File: config.mk
export PLATFORM = asap7
export DESIGN_NAME = multicycle_control
export DESIGN_NICKNAME = d
export VERILOG_FILES = /design/src/rtl/multicycle_control.sv
export SDC_FILE = /design/constraint.sdc
export NUM_CORES = 1
export LEC_CHECK = 0
export BUFFER_PORTS_ARGS = -buffer_cell BUFx2_ASAP7_75t_R
export CORE_UTILIZATION = 50
export CORNER = WC
export DETAILED_ROUTE_END_ITERATION = 10
export PLACE_DENSITY = 0.76
export SETUP_SLACK_MARGIN = 40.0
export SYNTH_ARGS = -nofsm -noshare
export SYNTH_HDL_FRONTEND = slang
export SYNTH_SLANG_ARGS = --single-unit
export TNS_END_PERCENT = 50
File: constraint.sdc
# times in ps, capacitances in fF
create_clock -name clk -period 1161 [get_ports clk]
set_clock_uncertainty 15 [all_clocks]
set_input_delay 116.1 -clock clk [delete_from_list [all_inputs] [get_ports clk]]
set_output_delay 116.1 -clock clk [all_outputs]
set_load 5 [all_outputs]
File: src/rtl/multicycle_control.sv
// ============================================================================
// Module   : multicycle_control
// Brief    : Moore control FSM for a multi-cycle MIPS datapath (R-type, lw,
//            sw, andi, ori, addiu, beq, j) with a memory-ready handshake on
//            instruction fetch and data access.
// Options  : MULTICYCLE_ILLEGAL_TRAP_EN - unknown opcodes enter a TRAP state
//            (held until reset) and raise illegal_op; otherwise they retire
//            as no-ops.
// Revision : 1.0 - initial release
// ============================================================================
`default_nettype none

module multicycle_control (
   input  logic       clk,
   input  logic       reset,
   input  logic [5:0] opcode,
   input  logic       mem_ready,
   output logic       PCWrite,
   output logic       PCWriteCond,
   output logic       IorD,
   output logic       MemRead,
   output logic       MemWrite,
   output logic       IRWrite,
   output logic       MemtoReg,
   output logic       RegDst,
   output logic       RegWrite,
   output logic       ALUSrcA,
   output logic [2:0] ALUSrcB,
   output logic [2:0] ALUop,
   output logic [1:0] PCSource,
   output logic [3:0] state
`ifdef MULTICYCLE_ILLEGAL_TRAP_EN
   ,
   output logic       illegal_op
`endif
);

   localparam logic [5:0] OP_RTYPE = 6'b000000;
   localparam logic [5:0] OP_LW    = 6'b100011;
   localparam logic [5:0] OP_SW    = 6'b101011;
   localparam logic [5:0] OP_ANDI  = 6'b001100;
   localparam logic [5:0] OP_ORI   = 6'b001101;
   localparam logic [5:0] OP_ADDIU = 6'b001001;
   localparam logic [5:0] OP_BEQ   = 6'b000100;
   localparam logic [5:0] OP_J     = 6'b000010;

   typedef enum logic [3:0] {
      S_INIT   = 4'd0,
      S_FETCH  = 4'd1,
      S_DECODE = 4'd2,
      S_MEMADR = 4'd3,
      S_MEMRD  = 4'd4,
      S_MEMWB  = 4'd5,
      S_MEMWR  = 4'd6,
      S_EXEC   = 4'd7,
      S_RWB    = 4'd8,
      S_BRANCH = 4'd9,
      S_JUMP   = 4'd10,
      S_IMMEX  = 4'd11,
      S_IMMWB  = 4'd12,
      S_TRAP   = 4'd13
   } state_t;

   // fetch_strobe marks FETCH; IR/PC loads are gated by mem_ready outside
   // the register so the PC advances only on the completing fetch cycle.
   typedef struct packed {
      logic       pc_write_uncond;
      logic       fetch_strobe;
      logic       pc_write_cond;
      logic       iord;
      logic       mem_read;
      logic       mem_write;
      logic       mem_to_reg;
      logic       reg_dst;
      logic       reg_write;
      logic       alu_src_a;
      logic [2:0] alu_src_b;
      logic [2:0] alu_op;
      logic [1:0] pc_source;
   } ctrl_t;

   state_t r_state;
   state_t w_next_state;
   ctrl_t  r_ctrl;
   ctrl_t  w_next_ctrl;

   // Next-state selection; mem_ready only matters in the memory-wait states.
   always_comb begin
      w_next_state = S_FETCH;
      case (r_state)
         S_INIT:   w_next_state = S_FETCH;
         S_FETCH:  w_next_state = mem_ready ? S_DECODE : S_FETCH;
         S_DECODE: begin
            case (opcode)
               OP_LW, OP_SW:               w_next_state = S_MEMADR;
               OP_RTYPE:                   w_next_state = S_EXEC;
               OP_BEQ:                     w_next_state = S_BRANCH;
               OP_J:                       w_next_state = S_JUMP;
               OP_ANDI, OP_ORI, OP_ADDIU:  w_next_state = S_IMMEX;
`ifdef MULTICYCLE_ILLEGAL_TRAP_EN
               default:                    w_next_state = S_TRAP;
`else
               default:                    w_next_state = S_FETCH;
`endif
            endcase
         end
         S_MEMADR: begin
            if (opcode == OP_LW)      w_next_state = S_MEMRD;
            else if (opcode == OP_SW) w_next_state = S_MEMWR;
            else                      w_next_state = S_FETCH;
         end
         S_MEMRD:  w_next_state = mem_ready ? S_MEMWB : S_MEMRD;
         S_MEMWB:  w_next_state = S_FETCH;
         S_MEMWR:  w_next_state = mem_ready ? S_FETCH : S_MEMWR;
         S_EXEC:   w_next_state = S_RWB;
         S_RWB:    w_next_state = S_FETCH;
         S_BRANCH: w_next_state = S_FETCH;
         S_JUMP:   w_next_state = S_FETCH;
         S_IMMEX:  w_next_state = S_IMMWB;
         S_IMMWB:  w_next_state = S_FETCH;
`ifdef MULTICYCLE_ILLEGAL_TRAP_EN
         S_TRAP:   w_next_state = S_TRAP;
`endif
         default:  w_next_state = S_FETCH;
      endcase
   end

   // Control decode of the state being entered, so the registered outputs
   // always equal the decode of the current state register.
   always_comb begin
      w_next_ctrl = '0;
      case (w_next_state)
         S_FETCH: begin
            w_next_ctrl.fetch_strobe = 1'b1;
            w_next_ctrl.mem_read     = 1'b1;
            w_next_ctrl.alu_src_b    = 3'b001;
         end
         S_DECODE: w_next_ctrl.alu_src_b = 3'b100;
         S_MEMADR: begin
            w_next_ctrl.alu_src_a = 1'b1;
            w_next_ctrl.alu_src_b = 3'b010;
         end
         S_MEMRD: begin
            w_next_ctrl.mem_read = 1'b1;
            w_next_ctrl.iord     = 1'b1;
         end
         S_MEMWB: begin
            w_next_ctrl.reg_write  = 1'b1;
            w_next_ctrl.mem_to_reg = 1'b1;
         end
         S_MEMWR: begin
            w_next_ctrl.mem_write = 1'b1;
            w_next_ctrl.iord      = 1'b1;
         end
         S_EXEC: begin
            w_next_ctrl.alu_src_a = 1'b1;
            w_next_ctrl.alu_op    = 3'b010;
         end
         S_RWB: begin
            w_next_ctrl.reg_write = 1'b1;
            w_next_ctrl.reg_dst   = 1'b1;
         end
         S_BRANCH: begin
            w_next_ctrl.alu_src_a     = 1'b1;
            w_next_ctrl.alu_op        = 3'b001;
            w_next_ctrl.pc_write_cond = 1'b1;
            w_next_ctrl.pc_source     = 2'b01;
         end
         S_JUMP: begin
            w_next_ctrl.pc_write_uncond = 1'b1;
            w_next_ctrl.pc_source       = 2'b10;
         end
         S_IMMEX: begin
            // Opcode is stable from DECODE, so it selects the immediate flavour.
            w_next_ctrl.alu_src_a = 1'b1;
            if (opcode == OP_ANDI) begin
               w_next_ctrl.alu_src_b = 3'b011;
               w_next_ctrl.alu_op    = 3'b011;
            end else if (opcode == OP_ORI) begin
               w_next_ctrl.alu_src_b = 3'b011;
               w_next_ctrl.alu_op    = 3'b100;
            end else begin
               w_next_ctrl.alu_src_b = 3'b010;
            end
         end
         S_IMMWB: w_next_ctrl.reg_write = 1'b1;
         default: w_next_ctrl = '0;
      endcase
   end

`ifdef MULTICYCLE_ILLEGAL_TRAP_EN
   logic r_illegal;
`endif

   // State and registered control outputs; reset clears everything at once.
   always_ff @(posedge clk or posedge reset) begin
      if (reset) begin
         r_state   <= S_INIT;
         r_ctrl    <= '0;
`ifdef MULTICYCLE_ILLEGAL_TRAP_EN
         r_illegal <= 1'b0;
`endif
      end else begin
         r_state   <= w_next_state;
         r_ctrl    <= w_next_ctrl;
`ifdef MULTICYCLE_ILLEGAL_TRAP_EN
         r_illegal <= (w_next_state == S_TRAP);
`endif
      end
   end

   assign PCWrite     = r_ctrl.pc_write_uncond | (r_ctrl.fetch_strobe & mem_ready);
   assign IRWrite     = r_ctrl.fetch_strobe & mem_ready;
   assign PCWriteCond = r_ctrl.pc_write_cond;
   assign IorD        = r_ctrl.iord;
   assign MemRead     = r_ctrl.mem_read;
   assign MemWrite    = r_ctrl.mem_write;
   assign MemtoReg    = r_ctrl.mem_to_reg;
   assign RegDst      = r_ctrl.reg_dst;
   assign RegWrite    = r_ctrl.reg_write;
   assign ALUSrcA     = r_ctrl.alu_src_a;
   assign ALUSrcB     = r_ctrl.alu_src_b;
   assign ALUop       = r_ctrl.alu_op;
   assign PCSource    = r_ctrl.pc_source;
   assign state       = r_state;
`ifdef MULTICYCLE_ILLEGAL_TRAP_EN
   assign illegal_op  = r_illegal;
`endif

endmodule

`default_nettype wire
==> results of run 1 <==
==> flip-flops by register name, indices dropped and copies added (netlist names) <==
name and cells:
MemtoReg 1, ALUSrcA 1, MemWrite 1, r_ctrl 1
PCWriteCond 1, PCSource 1, ALUSrcB 3, ALUop 3
IorD 1, RegWrite 1, state 4, MemRead 1
RegDst 1
==> power by group <==
group	leakage, nW	internal, mW	switching (mW)
combinational	161	0.0101	0.0167
sequential	39.7	0.0160	0.00270
clock	3.89	0.00239	0.00485
==> Yosys cell counts (all sizes together) <==
cell / instances / area, µm²
AOI22: 1 / 0.1458
OA21: 2 / 0.2041
OR5: 1 / 0.1166
NOR2: 7 / 0.6124
BUF: 17 / 1.443
AND2: 6 / 0.5249
AOI21: 1 / 0.1166
AO21: 4 / 0.3499
AO221: 1 / 0.1458
AO22: 3 / 0.3937
AND5: 5 / 0.5832
OA31: 2 / 0.4374
AOI211: 1 / 0.1750
OR3: 1 / 0.08748
AOI221: 1 / 0.2041
OA211: 2 / 0.2333
OR4: 7 / 0.7144
INV: 29 / 1.356
NAND2: 6 / 0.5249
AND4: 3 / 0.3062
DFFASRHQN: 20 / 7.582
AO31: 1 / 0.2333
XOR2: 1 / 0.1604
AND3: 11 / 0.9623
TIEHI: 1 / 0.04374
OR2: 4 / 0.3499
==> metrics by stage <==
stage	total power, mW	setup slack (ps)	util [%]
global route	0.05514	648.1	62.64
finish	0.05296	662.8	62.64
floorplan	0.04292	687.3	-
global placement	0.04587	665.4	61.77
CTS	0.05316	667.5	62.64
detailed placement	0.04623	665.6	61.77
==> area by class of cell <==
type / instances / area [µm²] / share of cell area (%)
inverter: 29 / 1.356 / 6.427
clock buffer: 3 / 0.2187 / 1.037
tie: 20 / 0.8748 / 4.147
sequential: 20 / 7.582 / 35.94
timing repair buffer: 30 / 2.187 / 10.37
multi-input combinational: 71 / 7.582 / 35.94
tap: 42 / 1.225 / 5.805
clock inverter: 1 / 0.07290 / 0.3455
==> metal layers <==
layer,GRT usage [%],routed length (µm),up-vias
M1,-,-,501
M2,12.82,102,671
M3,12.38,149,78
M4,0.9428,26,14
M5,2.765,13,0
M6,0,0,0
M7,0,0,-
==> logic make-up (layout without fill, tap and decap cells) <==
| kind of cell | Yosys count | in the layout | synth area share (%) |
|---|---|---|---|
| flops | 20 | 20 | 42.11 |
| compound gates | 19 | 19 | 14.66 |
| xor+xnor | 1 | 1 | 0.8907 |
| other cells | 1 | 20 | 0.2429 |
| simple gates | 51 | 51 | 26.56 |
| buf+inv | 46 | 63 | 15.55 |
==> how the worst max path moves through the flow <==
stage,startpoint,endpoint,slack (ps),depth (start not counted)
after floorplan,opcode[2],ALUop[0],687,7
after global placement,opcode[5],ALUop[0],665,6
after detailed placement,opcode[5],ALUop[0],666,6
after CTS,state[2],ALUop[0],668,5
after global routing,state[2],ALUop[0],648,5
final,state[2],ALUop[0],663,5
==> reports/summary.txt, run 1 <==
Outcome - completed
IO buf count - 30
P&R area growth vs syn - 17.17%
Via count - 1,264
Final Non-Filler Cells - 216
Filler instances - 189
CP Launch Type - flop
Global-route wire length before repair - 514 µm
Min-Delay Path Depth - 2
Tot GR Track Use - 5.910%
Post-CTS resize count - 0
Die Ht - 8.001 µm
Reg clk slew, reported paths - 55 ps
Post-CTS Hold Buffers - 0
Hold_ws - 63.98 ps
CTS max path bufs - 2
Max-slew headroom - 23.55%
Yosys warns - 1
Lkg Pwr - 204.6 nW
CP required - 1210 ps
Postcts setup bufs - 0
Final period util - 42.91%
Setup Viol. Count Final - 0
Most common cell after layout, fill and taps aside - BUFx2
Slew Viols, Final - 0
Max_cap viols - 0
Unrepaired setup endpoints after global routing - no
Core Area - 33.68 µm²
Worst Hold Endpoint - ALUop[2]
Die W - 8.001 µm
Worst R2R End - ALUop[0]
Syn Area/Cell - 0.1305 µm²
Sink Count - 20
Netlist cell types - 30
CP Data Arrival Time - 547 ps
DP Area - 20.81 µm²
Slew @ Worst Pin - 244.6 ps
Total wire length - 290 µm
Die area - 64.02 µm²
Fmax - 2.007 GHz
Crit Path Max Fanout - 11
Setup total negative slack - 0 ps
Final nets - 184
Cells after Synth - 138
Placed insts - 212
IO Pins - 31
Vias in the first global route - 1,180
Critical Path End Type - flop
Vias per std cell - 5.852
DRT Pass-1 Iters - 2
Number of synthesized register bits - 20
CTS Buf Count - 3
Antenna Cells - 0
Placer Congestion - 0.4781
Global route overflow - 0
Crit path time final - 498.2 ps
VDD IR max - 0.0008807 V
Commonest cells after routing, fill and taps aside - BUFx2 (33), INVx1 (24), DFFASRHQNx1 (20), TIEHIx1 (20), AND3x1 (11)
Worst stage delay on the critical path - 154 ps
Worst Hold Launch - opcode[0]
Largest net degree at the start of global routing - 21
Share of layout cells above drive strength 1 - 32.76%
Post-route cell area - 21.10 µm²
Starting Density - 53.46%
DR DRC count - 0
FF-to-FF Start - state[2]
Final Hold Vio Count - 0
Slowest cell on crit path - DFFASRHQNx1
Detailed Route Iter0 Violations - 59
Latest clock arrival within the worst-skew pair - 69 ps
Pwr/cell area - 2510 nW/µm²
Sequential share of the synthesized area - 42.11%
Hold crit path type - primary input to flop
TritonCTS clock tree - done
Buf/Inv on CP - 0
Internal reg-to-reg setup slack - 663 ps
# rows - 21
Reg2reg path depth - 5
Root Driver - BUFx2
Post-Syn Area - 18.01 µm²
H-tree depth - 1
Post-DP HPWL - 242.7 µm
Routed wirelength normalized by instance count - 1.343 µm
Setup CP Type - flop to flop
Worst path top cell family by delay - simple AND/OR/NAND/NOR gates
CP cell instances - NAND2x1 > OR4x1 > OR4x1 > OA211x2 > OA211x2
Routed Antenna Nets - 0
Power figures use the tool's default switching activity.
==> inputs of run 2 (changes only) <==
--- a/config.mk
+++ b/config.mk
@@ -6,10 +6,10 @@
 export NUM_CORES = 1
 export LEC_CHECK = 0
 export BUFFER_PORTS_ARGS = -buffer_cell BUFx2_ASAP7_75t_R
-export CORE_UTILIZATION = 50
+export CORE_UTILIZATION = 49
 export CORNER = WC
 export DETAILED_ROUTE_END_ITERATION = 10
-export PLACE_DENSITY = 0.76
+export PLACE_DENSITY = 0.78
 export SETUP_SLACK_MARGIN = 40.0
 export SYNTH_ARGS = -nofsm -noshare
 export SYNTH_HDL_FRONTEND = slang
==> constraint.sdc (replaced) <==
# times in ps, capacitances in fF
create_clock -name clk -period 417 [get_ports clk]
set_clock_uncertainty 15 [all_clocks]
set_input_delay 41.7 -clock clk [delete_from_list [all_inputs] [get_ports clk]]
set_output_delay 41.7 -clock clk [all_outputs]
set_load 5 [all_outputs]
==> run 2 against run 1 <==
  * Global-route usage rose by 0.80 points
  * Critical path type unchanged
  * The run now ends with setup timing unresolved
  * Clock-buffer cell count rose by 1
  * Core utilization rose by 2.7 points
  * Largest cell class is now multi-input gates
  * Largest power group unchanged
  * Highest routed layer unchanged
  * Cell area rose by 10%
  * Register-to-register slack got worse by 670 ps
==> reports/summary.txt, run 2 (synthesis gave the netlist of run 1 again) <==
Slew @ Worst Pin - 254.6 ps (+9.947 ps)
Final WS setup - -4.766 ps (-667.6 ps)
Global-route wire length before repair - 566 µm (+10%)
Fmax - 2.371 GHz (+18%)
# rows - 22 (+4.8%)
Final nets - 200 (+8.7%)
TritonCTS clock tree - done
Commonest cells after routing, fill and taps aside - BUFx2 (42), INVx1 (24), DFFASRHQNx1 (20), TIEHIx1 (20), AND3x1 (10)
Share of layout cells above drive strength 1 - 40.53% (+7.8 points)
Largest net degree at the start of global routing - 21 (unchanged)
Latest clock arrival within the worst-skew pair - 68 ps (about the same)
Detailed Route Iter0 Violations - 21 (-64%)
CP cell instances - NAND2x1 > OR4x1 > OR4x1 > BUFx3 > AOI211x1 > AND3x1
Total wire length - 340 µm (+17%)
Routed Antenna Nets - 0 (unchanged)
CTS max path bufs - 2 (unchanged)
CP Data Arrival Time - 448 ps (-99 ps)
Unrepaired setup endpoints after global routing - yes
Die Ht - 8.061 µm (+0.75%)
Vias in the first global route - 1,259 (+6.7%)
Vias per std cell - 5.932 (+1.4%)
Die W - 8.061 µm (+0.75%)
CP Launch Type - flop
Crit Path Max Fanout - 3 (-8)
Reg clk slew, reported paths - 54 ps (about the same)
IO buf count - 30 (unchanged)
Final Util - 65.36% (+2.7 points)
Via count - 1,388 (+9.8%)
Tot GR Track Use - 6.713% (+0.80 points)
Worst stage delay on the critical path - 109 ps (-45 ps)
Critical Path End Type - flop
P&R area growth vs syn - 29.23%
DRT Pass-1 Iters - 2 (unchanged)
Crit-path most repeated cell - OR4x1
Global route overflow - 0 (unchanged)
DR DRC count - 0 (unchanged)
Antenna Cells - 0 (unchanged)
Routed wirelength normalized by instance count - 1.453 µm (+8.2%)
Max-slew headroom - 20.44% (-3.1 points)
Starting Density - 50.57% (-2.9 points)
Crit path time final - 421.8 ps (-76.44 ps)
Hold crit path type - primary input to asynchronous set/reset pin
Final Non-Filler Cells - 234 (+8.3%)
Placer Congestion - 0.5057 (+5.8%)
Final Hold Vio Count - 0 (unchanged)
Sink Count - 20 (unchanged)
Slowest cell on crit path - DFFASRHQNx1
Most common cell after layout, fill and taps aside - BUFx2
Setup CP Type - flop to flop
Reg2reg path depth - 6 (+1)
H-tree depth - 1 (unchanged)
CTS Buf Count - 3 (unchanged)
Setup Viol. Count Final - 5 (+5)
IO Pins - 31 (unchanged)
Pwr/cell area - 7228 nW/µm² (+190%)
Outcome - finished with violations
Slew Viols, Final - 0 (unchanged)
Final period util - 101.1% (+58 points)
Core Area - 35.60 µm² (+5.7%)
Post-DP HPWL - 272 µm (+12%)
Lkg Pwr - 249.5 nW (+22%)
Die area - 64.98 µm² (+1.5%)
Setup total negative slack - -16.49 ps (-16.49 ps)
CP required - 443 ps (-767 ps)
Max_cap viols - 0 (unchanged)
Placed insts - 224 (+5.7%)
Violated checks - setup timing
VDD IR max - 0.002805 V (+220%)
Max reg flops - 4 (unchanged)
Root Driver - BUFx2
==> run 2: through the flow <==
stage / worst slack [ps] / hold WS (ps) / power, mW / area, µm²
CTS: -0.2442 / 15.50 / 0.1677 / 23.09
global placement: -2.826 / 76.70 / 0.1352 / 21.83
floorplan: -25.79 / 54.21 / 0.1214 / 19.03
finish: -4.766 / 14.04 / 0.1682 / 23.27
detailed placement: -7.738 / 79.51 / 0.1362 / 21.83
global route: -12.05 / 17.65 / 0.1731 / 23.27
==> run 2: critical path, delay by kind of cell (launching register included) <==
kind                   cells  cell delay (ps)
buffers and inverters      1               33
AOI/OAI and AO/OA          1               33
DFF                        1              109
and+or+nand+nor            4              204
==> run 2: worst paths after layout <==
path | start | end | slack, ps
hold reg to reg | state[3] | RegDst | 118
max in group asynchronous | reset | ALUop[0] | 317
setup / recovery | state[2] | MemWrite | -5
hold / removal | reset | MemtoReg | 14
setup reg to reg | state[2] | MemWrite | -5
min in group clk | opcode[0] | ALUop[2] | 17
==> run 2: area by class of cell <==
class,instances,area (µm²)
Multi-Input combinational cell,71,8.004
Tap cell,44,1.283
Inverter,29,1.443
Tie cell,20,0.8748
Timing Repair Buffer,46,3.689
Sequential cell,20,7.582
Clock buffer,4,0.3937
Fill cell,184,12.33
==> run 2: power by group <==
group          internal (mW)  switching, mW  leakage, nW  total [mW]
clock network         0.0121         0.0131         6.13      0.0252
logic                 0.0387         0.0568          204      0.0956
registers             0.0445        0.00287         39.7      0.0474
total                 0.0952         0.0728          250       0.168
==> run 2: repair_timing <==
item / 4_1_cts / 5_1_grt
resized for setup: 10 / 1
pin swaps: 5 / 3
setup endpoints to repair: 13 / 13
setup buffers: 5 / 0
hold buffers: 1 / 0
hold endpoints to repair: 1 / 0
==> run 2: layer usage <==
layer / vias up / share of wire [%] / wire length (µm) / track usage [%]
M7: - / 0 / 0 / 0
M3: 98 / 54 / 184 / 14.52
M6: 0 / 0 / 0 / 0
M4: 17 / 9.1 / 31 / 1.762
M2: 740 / 33 / 111 / 13.77
M5: 0 / 3.5 / 12 / 2.578
M1: 533 / - / - / -
==> inputs of run 3 (changes only) <==
--- a/config.mk
+++ b/config.mk
@@ -5,7 +5,7 @@
 export SDC_FILE = /design/constraint.sdc
 export NUM_CORES = 1
 export LEC_CHECK = 0
-export BUFFER_PORTS_ARGS = -buffer_cell BUFx2_ASAP7_75t_R
+export BUFFER_PORTS_ARGS = -buffer_cell BUFx4_ASAP7_75t_R
 export CORE_UTILIZATION = 49
 export CORNER = WC
 export DETAILED_ROUTE_END_ITERATION = 10
==> run 3 against run 2 <==
  * The flow still finishes with violations (setup timing)
  * Largest cell class unchanged
  * Sequential cell count is the same
  * Critical path depth unchanged
  * Register-to-register slack got worse by 5 ps
==> reports/summary.txt, run 3 (synthesis gave the netlist of run 1 again) <==
Outcome - finished with violations
Violated checks - setup timing
Die Ht - 8.061 µm (unchanged)
Slowest cell on crit path - DFFASRHQNx1
Routed wirelength normalized by instance count - 1.371 µm (-5.7%)
Most common cell after layout, fill and taps aside - BUFx4
Routed Antenna Nets - 0 (unchanged)
Final Util - 67.08% (+1.7 points)
Post-DP HPWL - 263.4 µm (-3.2%)
CP Data Arrival Time - 472 ps (+24 ps)
Post-CTS Hold Buffers - 0 (-1)
Total chip power - 0.1654 mW (-1.7%)
Reg2reg path depth - 6 (unchanged)
# rows - 22 (unchanged)
Max reg flops - 4 (unchanged)
Root Driver - BUFx2
Setup CP Type - flop to flop
Reg clk slew, reported paths - 46 ps (-8 ps)
Critical Path Stages - 6 (unchanged)
CTS max path bufs - 2 (unchanged)
Slew Viols, Final - 0 (unchanged)
Total wire length - 318 µm (-6.5%)
FF-to-FF Start - state[0]
Internal reg-to-reg setup slack - -9 ps (-5 ps)
Fmax - 2.345 GHz (-1.1%)
Worst stage delay on the critical path - 99 ps (-10 ps)
CP required - 463 ps (+19 ps)
Critical Path End Type - flop
IO buf count - 30 (unchanged)
H-tree depth - 1 (unchanged)
Setup Viol. Count Final - 7 (+2)
Worst R2R End - ALUop[0]
Final nets - 199 (-0.50%)
Max-slew headroom - 22.73% (+2.3 points)
P&R area growth vs syn - 32.63%
Crit Path Max Fanout - 7 (+4)
CP cell instances - BUFx6f > INVx6 > OR4x1 > OR4x1 > OA211x2 > OA211x2
Via count - 1,324 (-4.6%)
Global-route wire length before repair - 562 µm (-0.71%)
Pwr/cell area - 6924 nW/µm² (-4.2%)
Final WS setup - -9.497 ps (-4.731 ps)
Vias in the first global route - 1,357 (+7.8%)
CTS Buf Count - 3 (unchanged)
TritonCTS clock tree - done
Vias per std cell - 5.707 (-3.8%)
Starting Density - 50.57% (unchanged)
Global route overflow - 0 (unchanged)
Tot GR Track Use - 6.570% (-0.14 points)
Detailed Route Iter0 Violations - 60 (+190%)
Hold_ws - 5.780 ps (-8.261 ps)
Final Hold Vio Count - 0 (unchanged)
Unrepaired setup endpoints after global routing - yes
DRT Pass-1 Iters - 3 (+1)
Max_cap viols - 0 (unchanged)
Share of layout cells above drive strength 1 - 40.43% (-0.10 points)
Antenna Cells - 0 (unchanged)
Crit path time final - 426.5 ps (+4.731 ps)
Worst Hold Endpoint - MemtoReg
Placer Congestion - 0.5054 (about the same)
VDD IR max - 0.002258 V (-19%)
Sink Count - 20 (unchanged)
Worst Hold Launch - mem_ready
Commonest cells after routing, fill and taps aside - BUFx4 (30), INVx1 (24), DFFASRHQNx1 (20), TIEHIx1 (20), AND3x1 (10)
Buf/Inv on CP - 2 (+1)
Die W - 8.061 µm (unchanged)
DR DRC count - 0 (unchanged)
Worst path top cell family by delay - compound AO/OA/AOI/OAI gates
Die area - 64.98 µm² (unchanged)
Latest clock arrival within the worst-skew pair - 65 ps (-4 ps)
Lkg Pwr - 292.3 nW (+17%)
Hold crit path type - primary input to flop
CP Launch Type - flop
Core Area - 35.60 µm² (unchanged)
Min-Delay Path Depth - 2
Slew @ Worst Pin - 247.3 ps (-7.323 ps)
IO Pins - 31 (unchanged)
Final period util - 102.3% (+1.1 points)
Largest net degree at the start of global routing - 21 (unchanged)
## run 3: area by class of cell
class | count | area, µm²
fill | 186 | 11.72
sequential | 20 | 7.582
clock buffer | 3 | 0.2187
multi-input combinational | 71 | 7.859
timing repair buffer | 45 | 4.636
tap | 44 | 1.283
tie | 20 | 0.8748
inverter | 29 | 1.429
## run 3: per-layer routing
metal	GRT usage, %	up-vias	wire (µm)
M7	0	-	0
M1	-	530	-
M3	14.33	75	171
M5	3.437	0	17
M6	0	0	0
M2	12.62	698	108
M4	1.636	21	21
## run 3: what timing repair did
| item | CTS | global route |
|---|---|---|
| setup buffers | 6 | 0 |
| gates resized for setup | 10 | 1 |
| pin swaps | 6 | 6 |
| endpoints found under the setup margin | 13 | 14 |
| endpoints found under the hold margin | 0 | 0 |
| cloned | 0 | 0 |
## run 3: metrics by stage
step                setup WS (ps)  std cells  area [µm²]  TNS, ps
detailed placement         -6.780        223       22.63   -30.89
finish                     -9.497        232       23.88   -33.09
floorplan                  -25.79        157       19.03   -25.79
global route               -16.08        232       23.88   -88.01
global placement           -5.282        223       22.63   -15.97
CTS                        -4.765        232       23.87   -17.83
## run 3: worst max path at each step
stage	from	endpoint
detailed placement	state[1]	ALUop[0]
CTS	state[0]	MemWrite
global route	state[0]	MemRead
floorplan	state[0]	ALUop[0]
global placement	state[1]	ALUop[0]
finish	state[0]	ALUop[0]
## run 3: power breakdown
part / internal (mW) / switching, mW / leakage (nW)
sequential: 0.0445 / 0.00304 / 39.7
combinational: 0.0441 / 0.0560 / 250
clock: 0.00583 / 0.0117 / 2.83
total: 0.0944 / 0.0707 / 292
